File: config.mk
export PLATFORM = ihp-sg13g2
export DESIGN_NAME = branch_resolve_predict
export DESIGN_NICKNAME = d
export VERILOG_FILES = /design/src/rtl/branch_pkg.sv /design/src/rtl/branch_cond_eval.sv /design/src/rtl/branch_resolve_predict.sv
export SDC_FILE = /design/constraint.sdc
export NUM_CORES = 1
export LEC_CHECK = 0
export BUFFER_PORTS_ARGS = -buffer_cell sg13g2_buf_2
export CAP_MARGIN = 20
export CORE_ASPECT_RATIO = 0.8
export CORE_MARGIN = 22
export CORE_UTILIZATION = 60
export DETAILED_ROUTE_END_ITERATION = 12
export PLACE_DENSITY_LB_ADDON = 0.1
export SETUP_SLACK_MARGIN = 0.05
export SLEW_MARGIN = 40
export SYNTH_ARGS = -nofsm -noshare
export SYNTH_HDL_FRONTEND = slang
export SYNTH_HIERARCHICAL = 1
export SYNTH_SLANG_ARGS = --single-unit
export TNS_END_PERCENT = 100
File: constraint.sdc
create_clock -name clk -period 13.9 [get_ports clk]
set_clock_uncertainty 0.15 [all_clocks]
set_input_delay 3.475 -clock clk [delete_from_list [all_inputs] [get_ports clk]]
set_output_delay 3.475 -clock clk [all_outputs]
set_load 0.05 [all_outputs]
File: src/rtl/branch_pkg.sv
// branch_pkg: branch type encodings and BHT helper functions
package branch_pkg;
  typedef enum logic [2:0] {
    BR_NONE = 3'd0,
    BR_B    = 3'd1,
    BR_BEQ  = 3'd2,
    BR_BNE  = 3'd3,
    BR_BLT  = 3'd4,
    BR_BGE  = 3'd5,
    BR_CBZ  = 3'd6,
    BR_CBNZ = 3'd7
  } br_type_e;

  // Word-aligned PCs: drop the two low bits, keep log2(depth) bits above them
  function automatic int bht_idx(input logic [63:0] pc, input int depth);
    return int'(pc[33:2]) & (depth - 1);
  endfunction

  function automatic int bht_rst_val(input int ctr_w);
    return (1 << (ctr_w - 1)) - 1;
  endfunction
endpackage

File: src/rtl/branch_cond_eval.sv
// branch_cond_eval: raw taken/not-taken outcome for each branch type
module branch_cond_eval
  import branch_pkg::*;
#(
  parameter int DATA_W = 64
) (
  input  logic [2:0]        ex_type,
  input  logic              n,
  input  logic              z,
  input  logic              v,
  input  logic [DATA_W-1:0] ex_reg,
  output logic              taken
);
  always_comb begin
    taken = 1'b0;
    case (br_type_e'(ex_type))
      BR_B:    taken = 1'b1;
      BR_BEQ:  taken = z;
      BR_BNE:  taken = !z;
      BR_BLT:  taken = n != v;
      BR_BGE:  taken = n == v;
      BR_CBZ:  taken = ex_reg == '0;
      BR_CBNZ: taken = ex_reg != '0;
      default: taken = 1'b0;
    endcase
  end
endmodule

File: src/rtl/branch_resolve_predict.sv
// branch_resolve_predict: EX branch resolution, BHT prediction, registered
// redirect on mispredict and saturating branch statistics
module branch_resolve_predict
  import branch_pkg::*;
#(
  parameter int DATA_W    = 64,
  parameter int PC_W      = 64,
  parameter int BHT_DEPTH = 64,
  parameter int CTR_W     = 2,
  parameter int STAT_W    = 32
) (
  input  logic              clk,
  input  logic              rst,
  input  logic [PC_W-1:0]   if_pc,
  output logic              if_pred_taken,
  input  logic              ex_valid,
  input  logic              ex_kill,
  input  logic [PC_W-1:0]   ex_pc,
  input  logic [2:0]        ex_type,
  input  logic              ex_pred_taken,
  input  logic              N,
  input  logic              Z,
  input  logic              V,
  input  logic              C,
  input  logic [DATA_W-1:0] ex_reg,
  output logic              ex_taken,
  output logic              flush,
  output logic              flush_to_target,
  input  logic              stat_clr,
  output logic [STAT_W-1:0] branch_cnt,
  output logic [STAT_W-1:0] mispred_cnt
);
  localparam int IW = $clog2(BHT_DEPTH);
  localparam logic [CTR_W-1:0] CTR_MAX = '1;
  localparam logic [CTR_W-1:0] CTR_RST = CTR_W'(bht_rst_val(CTR_W));

  logic [CTR_W-1:0]  bht_q [BHT_DEPTH];
  logic [CTR_W-1:0]  ctr_ex, ctr_d;
  logic [IW-1:0]     if_idx, ex_idx;
  logic              resolve, raw_taken, mispred, flush_q, ftt_q, ftt_d, unused_c;
  logic [STAT_W-1:0] branch_cnt_q, branch_cnt_d, mispred_cnt_q, mispred_cnt_d;

  branch_cond_eval #(.DATA_W(DATA_W)) u_cond (
    .ex_type (ex_type),
    .n       (N),
    .z       (Z),
    .v       (V),
    .ex_reg  (ex_reg),
    .taken   (raw_taken)
  );

  // Carry flag participates in no LEGv8 branch condition handled here
  assign unused_c      = C;
  assign if_idx        = IW'(bht_idx(64'(if_pc), BHT_DEPTH));
  assign ex_idx        = IW'(bht_idx(64'(ex_pc), BHT_DEPTH));
  assign if_pred_taken = bht_q[if_idx][CTR_W-1];
  assign resolve       = ex_valid && !ex_kill && ex_type != BR_NONE;
  assign ex_taken      = resolve && raw_taken;
  assign mispred       = resolve && (ex_taken != ex_pred_taken);

  always_comb begin
    ctr_ex        = bht_q[ex_idx];
    ctr_d         = ex_taken ? (ctr_ex == CTR_MAX ? ctr_ex : ctr_ex + 1'b1)
                             : (ctr_ex == '0 ? ctr_ex : ctr_ex - 1'b1);
    ftt_d         = mispred ? ex_taken : ftt_q;
    branch_cnt_d  = stat_clr ? '0 : branch_cnt_q + STAT_W'(resolve && branch_cnt_q != '1);
    mispred_cnt_d = stat_clr ? '0 : mispred_cnt_q + STAT_W'(mispred && mispred_cnt_q != '1);
  end

  always_ff @(posedge clk or posedge rst) begin
    if (rst) begin
      for (int i = 0; i < BHT_DEPTH; i++) bht_q[i] <= CTR_RST;
      flush_q       <= 1'b0;
      ftt_q         <= 1'b0;
      branch_cnt_q  <= '0;
      mispred_cnt_q <= '0;
    end else begin
      if (resolve) bht_q[ex_idx] <= ctr_d;
      flush_q       <= mispred;
      ftt_q         <= ftt_d;
      branch_cnt_q  <= branch_cnt_d;
      mispred_cnt_q <= mispred_cnt_d;
    end
  end

  assign flush           = flush_q;
  assign flush_to_target = ftt_q;
  assign branch_cnt      = branch_cnt_q;
  assign mispred_cnt     = mispred_cnt_q;
endmodule

* After elaboration in Yosys (flattened, before gate mapping)
Index checks and enable logic that the tools add are counted.
** Cells by class
- $add $sub $neg :: 4
- Multiplexer cells :: 15
- Equality and inequality tests :: 13
- Multipliers :: 0
- Reductions and logical operators :: 13
- Divide/modulo/power cells :: 0
- Shift operators :: 0
- Magnitude comparators :: 3
- Bitwise gates (word level) :: 2
** Operators by type and width (count)
- 128-bit bitwise mux :: 1
- 32-bit by 1-bit adder with 32-bit output :: 2
- 64-bit zero test :: 1
- 32-bit 2-to-1 mux :: 2
- 32-bit != test (second input constant) :: 2
- 64-bit nonzero test :: 1
- 2-bit binary-select mux with 6-bit select :: 2
- 2-bit 2-to-1 mux :: 8
- 7-bit greater-or-equal comparator (second input constant) :: 2
- 6-bit NOT with 7-bit output :: 2
- 2-bit demux with 6-bit select :: 1
- 3-bit equality test (second input constant) :: 4
- 1-bit logical AND :: 7
- 7-bit by 1-bit < comparator with 1-bit output (second input constant) :: 1
- 1-bit one-hot mux with 7 select lines :: 1
- 3-bit by 2-bit equality test with 1-bit output (second input constant) :: 2
- 3-bit by 1-bit equality test with 1-bit output (second input constant) :: 1
- 3-bit nonzero test :: 1
- 2-bit by 1-bit adder with 2-bit output (second input constant) :: 1
- 2-bit equality test (second input constant) :: 1
- 1-bit zero test :: 2
- 2-bit zero test :: 1
- 1-bit != test :: 2
- 2-bit by 1-bit subtractor with 2-bit output (second input constant) :: 1
- 1-bit equality test :: 1
** Storage, ports and cells
- Latch bits :: 0
- Logic and storage cells :: 118
- Memories :: 0
- Register bits after elaboration :: 194
- Output and inout port bits :: 68
- RAM bits :: 0
- Bits in read-only memories :: 0
- Bits of input ports :: 205

* Depth between registers and ports, before layout
Gate-level depths: netlist (run 1).
- Depth after elaboration :: 9
- Gate-level depth with buffers :: 15

* Hierarchy
Netlist (run 1), hierarchy kept.
** Modules (own cells, without submodules)
- branch_resolve_predict :: cells each 1184, times used 1, area an instance 19807.8 um^2
- branch_cond_eval :: cells each 32, times used 1, area an instance 379.2 um^2

* Least setup slack after synthesis (run 1)
Ideal clock, no wire load.
- Kind :: input -> output
- Start :: input port if_pc[2]
- End :: output port if_pred_taken
- Stages :: 5
- Buffers on the path :: 2
- Data required time :: 10275 ps
- Setup slack :: 5419 ps
- Arrival :: 4856 ps
- Path through :: buf_1 buf_1 mux4_1 mux4_1 mux4_1
** Between the ends
- Cells in the longest elaborated chain, start to end :: 4
** Ends and longest elaborated chain
- from (decl) :: line branch_resolve_predict.sv:14 : input logic [PC_W-1:0] if_pc,
- 6-bit NOT with 7-bit output (implied by the code) :: line branch_resolve_predict.sv:56 : assign if_pred_taken = bht_q[if_idx][CTR_W-1];
- 2-bit binary-select mux with 6-bit select :: line branch_resolve_predict.sv:56
- 2-bit 2-to-1 mux (implied by the code) (2 in a row) :: line branch_resolve_predict.sv:56
- to (decl) :: line branch_resolve_predict.sv:15 : output logic if_pred_taken,
No other way between the ends. The select of a mux whose other input is x is not followed.

* Worst setup path in the final report (run 1)
Same ends and word-level chain as after synthesis.

==> out/summary.txt, run 1 <==
outcome: finished, violations left
failing checks: fanout limit
H-tree depth: 5
Crit Path Category: primary input to output port
max-slew violation count: 0
synth unique cells: 36
worst-path maximum fanout: 7
largest net degree at the start of global routing: 17
clock-pin slew on the worst setup and hold paths: 0.03 ns
Final Hold Fails: 0
Slowest cell on crit path: buf_1
Post-Syn Instances: 1216
synthesized area per cell: 16.6 um2
min-delay worst type: flip-flop to flip-flop
# rows: 43
port bufs: 155
die footprint: 51800 um2
Setup TNS Final: 0 ns
Tapcells: 0
Post-CTS Setup Repair Bufs: 0
first-pass iteration count of the detailed router: 4
first-pass GRT wire length: 68600 um
top-count cell post-synth: dfrbpq_1
clock sink count: 194
hold buffer count at CTS: 0
Crit path largest cell delay: 0.34 ns
register area: 9500 um2
critical path launch point type: primary input
number of routed nets with antenna violations: 0
slew at the pin closest to its max-slew limit: 0.935 ns
LEAKAGE: 0.792 uW
most used cell, CP: mux4_1
Nets: 1659
pre-CTS WS: 5.16 ns
max-fanout violation count: 1
setup violators final: 0
setup ws final: 5.10 ns
power density cells: 62.6 nW/um2
Core Area: 33300 um2
clk buf depth: 3
gpl congestion: 0.612
DR vias: 9711
syn_nets: 1421
top area cells in the synthesized netlist: dfrbpq_1, a22oi_1, a21oi_1
post-DR wirelength/cell: 30.9 um
Cell Area, Synth: 20200 um2
Primary FF master, synth: dfrbpq_1
fillers: 1604
routed wire length: 45000 um
Post-synth top cells: dfrbpq_1, a21oi_1, inv_1
part of the cycle the worst path needs: 0.633
share of post-route cells with drive strength above 1: 0.152
Max-Cap Viols: 0
First DRT Iteration DRCs: 629
DRC Markers: 0
Slew headroom: 0.627
area grow syn2layout: 13.2%
chip width: 249 um
Initial Utilization: 0.606
num ports: 273
fmax: 114 MHz
Crit. End Element: output port
root buffer cell: buf_8
cts repair resizes: 0
multi-input logic area: 8700 um2
Yosys top cell area share: 0.471
CTS tree: built
Seq cells post-synth: 194
ant diodes: 0
Worst Path Required: 10.27 ns
WP data arrival: 5.17 ns
dpl hpwl: 34300 um
Synth Warn #: 4
min cycle time layout: 8.80 ns
DR vias/cell: 6.68
Peak supply drop: 1.79 mV
CTS buffer count: 49
Cell Chain, Critical Path: buf_2 > buf_1 > buf_1 > mux4_1 > mux4_1 > mux4_1 > buf_2
grt ovf: 0
unrepaired setup endpoints after global routing: no
Worst-Skew Late Latency: 0.38 ns
dominant cell type by area after synthesis: dfrbpq_1
sequential element share of the synthesized area: 0.471
gr usage total: 0.115
Die Ht: 208 um
vias in the first global route: 9915
initial antenna violation count: 0
-- through the flow --
stage | utilization | power (uW) | std cells | cell area [um2] | hold slack, ns
after floorplan | - | 890 | 1216 | 20200 | 0.124
after global placement | 0.641 | 918 | 1403 | 21300 | 0.134
after detailed placement | 0.641 | 920 | 1403 | 21300 | 0.139
after CTS | 0.686 | 1430 | 1454 | 22900 | 0.147
after global routing | 0.686 | 1470 | 1454 | 22900 | 0.162
final | 0.686 | 1430 | 1454 | 22900 | 0.145
-- placed cells by master (no fill, tap or decap), types with 21 or more instances in the layout --
cell type    n
nand3_1     25
nand2_1    106
mux4_1      32
buf_2      155
xnor2_1     26
xor2_1      36
o21ai_1     28
dfrbpq_1   194
nor3_1      21
buf_1      128
a22oi_1    143
a21oi_1    145
nor2_1      80
buf_8       33
and2_1      22
inv_1      147
-- flip-flops by register name, indices dropped and copies added, names as in the netlist --
signal	count
bht_q	128
branch_cnt	32
flush	1
flush_to_target	1
mispred_cnt	32
-- layout make-up --
class | count | share of cell area
sequential | 194 | 0.416
multi-input combinational | 778 | 0.380
timing repair buffer | 283 | 0.102
clock buffer | 49 | 0.0658
inverter | 148 | 0.0355
clock inverter | 2 | 0.000476
-- worst max-delay path: cells and delay by family --
family,cells,cell delay (ns)
buf+inv,4,0.95
mux,3,0.74
-- power breakdown --
group	internal, uW	switching (uW)	total [uW]
registers	766	16.0	782
clock network	342	170	513
logic	53.4	83.5	137
total	1160	270	1430
-- cell families after synthesis --
family,count (synthesis),share of synthesized area
xor+xnor,62,0.0446
compound gates,333,0.167
simple gates,339,0.148
flops,194,0.471
mux,44,0.0712
buf+inv,244,0.0986
-- per-layer routing --
metal | track usage | wire length [um] | vias up
Metal1 | - | - | 4926
Metal2 | 0.263 | 21400 | 4438
Metal3 | 0.199 | 21700 | 331
Metal4 | 0.00354 | 1780 | 16
Metal5 | 0.000267 | 148 | -
-- worst paths after layout --
path                                   endpoint  slack [ns]  cells after the start  startpoint
worst max-delay path              if_pred_taken        5.10                      7    if_pc[2]
min in group asynchronous       mispred_cnt[30]        3.26                      2         rst
worst max register to register        bht_q[78]       10.89                     13   bht_q[86]
max in group asynchronous            bht_q[125]        9.03                      7         rst
worst min-delay path                 bht_q[124]        0.15                      2  bht_q[124]
worst min register to register       bht_q[124]        0.15                      2  bht_q[124]
Power figures use the tool's default switching activity.
==> run 2: changes to the inputs <==
--- a/config.mk
+++ b/config.mk
@@ -9,7 +9,7 @@
 export CAP_MARGIN = 20
 export CORE_ASPECT_RATIO = 0.8
 export CORE_MARGIN = 22
-export CORE_UTILIZATION = 60
+export CORE_UTILIZATION = 56
 export DETAILED_ROUTE_END_ITERATION = 12
 export PLACE_DENSITY_LB_ADDON = 0.1
 export SETUP_SLACK_MARGIN = 0.05
==> constraint.sdc (replaced) <==
create_clock -name clk -period 8.3 [get_ports clk]
set_clock_uncertainty 0.15 [all_clocks]
set_input_delay 2.075 -clock clk [delete_from_list [all_inputs] [get_ports clk]]
set_output_delay 2.075 -clock clk [all_outputs]
set_load 0.05 [all_outputs]
==> run 2 against run 1 <==
Die area rose by 5.7%. Largest cell class unchanged. Hold slack worse by 0.00058 ns. The run still ends with fanout limit unresolved. Worst setup slack lost 2.4 ns. Highest routed layer unchanged.
==> out/summary.txt, run 2 (synthesis results as in run 1) <==
outcome: finished, violations left
largest net degree at the start of global routing: 17 (unchanged)
critical path launch point type: primary input
Gate power share: 0.095 (about the same)
Max-Cap Viols: 0 (unchanged)
Post-CTS Setup Repair Bufs: 0 (unchanged)
Tapcells: 0 (unchanged)
port bufs: 155 (unchanged)
First DRT Iteration DRCs: 661 (+5.1%)
Crit Path Category: primary input to output port
Die Ht: 214 um (+2.8%)
Int Pwr: 1940 uW (+67%)
min cycle time layout: 5.64 ns
# rows: 44 (+2.3%)
DR vias: 9725 (+0.14%)
Metal3 WL: 21500 um (-0.97%)
routed wire length: 44600 um (-0.92%)
clock sink count: 194 (unchanged)
setup violators final: 0 (unchanged)
length of routed wiring on Metal2: 21200 um (-0.79%)
P_sw: 448 uW (+66%)
wire length on Metal4: 1780 um (-0.28%)
part of the cycle the worst path needs: 0.679
ant diodes: 0 (unchanged)
clock power share: 0.358 (about the same)
CTS buffer count: 49 (unchanged)
cells on worst reg2reg path: 14 (+1)
DR vias/cell: 6.69 (+0.21%)
DRC Markers: 0 (unchanged)
share of post-route cells with drive strength above 1: 0.152 (about the same)
Layout Utilization: 0.648 (-0.0386)
number of routed nets with antenna violations: 0 (unchanged)
Critical Path Start: if_pc[2]
Initial Utilization: 0.572 (-0.0339)
max reg flops: 128 (unchanged)
Worst-Skew Late Latency: 0.37 ns (about the same)
Sw Share: 0.187 (-0.00108)
max-slew violation count: 0 (unchanged)
final instance area: 22900 um2 (about the same)
initial antenna violation count: 0 (unchanged)
setup slack, reg-to-reg: 5.56 ns (-5.33 ns)
most common cell after layout, fill and taps aside: dfrbpq_1
Peak supply drop: 1.46 mV (-18%)
chip width: 256 um (+2.9%)
gpl congestion: 0.626 (+2.2%)
unrepaired setup endpoints after global routing: no
RR Endpoint: bht_q[79]
Core Area: 35300 um2 (+5.9%)
clk buf depth: 3 (unchanged)
Reg power frac: 0.547 (about the same)
LEAKAGE: 0.923 uW (+17%)
cts repair resizes: 0 (unchanged)
CTS tree: built
most frequent cells in the layout: dfrbpq_1, buf_2, inv_1, a21oi_1, a22oi_1
min-delay worst type: flip-flop to flip-flop
dpl hpwl: 33800 um (-1.5%)
Crit. End Element: output port
grt ovf: 0 (unchanged)
Nets: 1658 (-0.060%)
clock-pin slew on the worst setup and hold paths: 0.03 ns (about the same)
Final Hold Fails: 0 (unchanged)
H-tree depth: 5 (unchanged)
num ports: 273 (unchanged)
Worst Path Required: 6.08 ns (-4.19 ns)
worst hold margin: 0.145 ns (-0.000581 ns)
FF-to-FF Start: bht_q[94]
Design Power: 2390 uW (+67%)
Slew headroom: 0.583 (-0.0439)
first-pass iteration count of the detailed router: 5 (+1)
gr usage total: 0.107 (-0.00756)
worst-path maximum fanout: 8 (+1)
slew at the pin closest to its max-slew limit: 1.04 ns (+0.110 ns)
die footprint: 54800 um2 (+5.7%)
WP data arrival: 3.41 ns (-1.76 ns)
Min-Delay Path Depth: 2 (unchanged)
hold buffer count at CTS: 0 (unchanged)
hold path startpoint: bht_q[100]
post-DR wirelength/cell: 30.7 um (-0.85%)
fmax: 177 MHz
hold-critical path endpoint: bht_q[100]
Setup TNS Final: 0 ns (unchanged)
root buffer cell: buf_8
max-fanout violation count: 1 (unchanged)
first-pass GRT wire length: 68100 um (-0.77%)
area grow syn2layout: 13.2% (about the same)
largest reg by FF count: bht_q
vias in the first global route: 9887 (-0.28%)
DP Area: 21300 um2 (about the same)
failing checks: fanout limit
power density cells: 105 nW/um2 (+67%)
-- run 2: cell count changes in the layout (fill, tap and decap cells not counted), sizes merged --
cell	previous run	this run
buf	332	331
-- run 2: cell type report --
type	instances	area [um2]
Sequential cell	194	9500
Inverter	148	811
Timing Repair Buffer	282	2330
Multi-Input combinational cell	778	8700
Fill cell	1738	12400
Clock inverter	2	10.9
Clock buffer	49	1500
-- run 2: worst max path at each step --
| stage | endpoint | slack, ns | cells past startpoint |
|---|---|---|---|
| after global routing | ex_taken | 2.52 | 9 |
| final | if_pred_taken | 2.66 | 6 |
| after detailed placement | ex_taken | 2.62 | 9 |
| after floorplan | bht_q[0] | 2.58 | 1 |
| after CTS | ex_taken | 2.62 | 9 |
| after global placement | if_pred_taken | 2.67 | 6 |
-- run 2: layer usage --
| layer | track usage | up-vias | share of wire |
|---|---|---|---|
| Metal5 | 0.000189 | - | 0.0026 |
| Metal4 | 0.00121 | 15 | 0.040 |
| Metal3 | 0.186 | 329 | 0.48 |
| Metal2 | 0.247 | 4474 | 0.48 |
| Metal1 | - | 4907 | - |
-- run 2: metrics by stage --
stage,setup slack [ns],std cells
2_1_floorplan,2.58,1216
3_3_place_gp,2.67,1402
3_5_place_dp,2.62,1402
4_1_cts,2.62,1453
5_1_grt,2.52,1453
6_report,2.66,1453
-- run 2: worst max-delay path, cell delays in order --
cell	delay [ns]
buf_2	0.06
buf_1	0.34
mux4_1	0.34
mux4_1	0.24
mux4_1	0.21
buf_2	0.14
-- run 2: power by group through the flow --
stage	logic (uW)	registers, uW	clock network, uW
3_5_place_dp	223	1320	0
6_report	227	1310	858
4_1_cts	224	1310	862
5_1_grt	247	1310	902
2_1_floorplan	168	1320	0
3_3_place_gp	219	1320	0
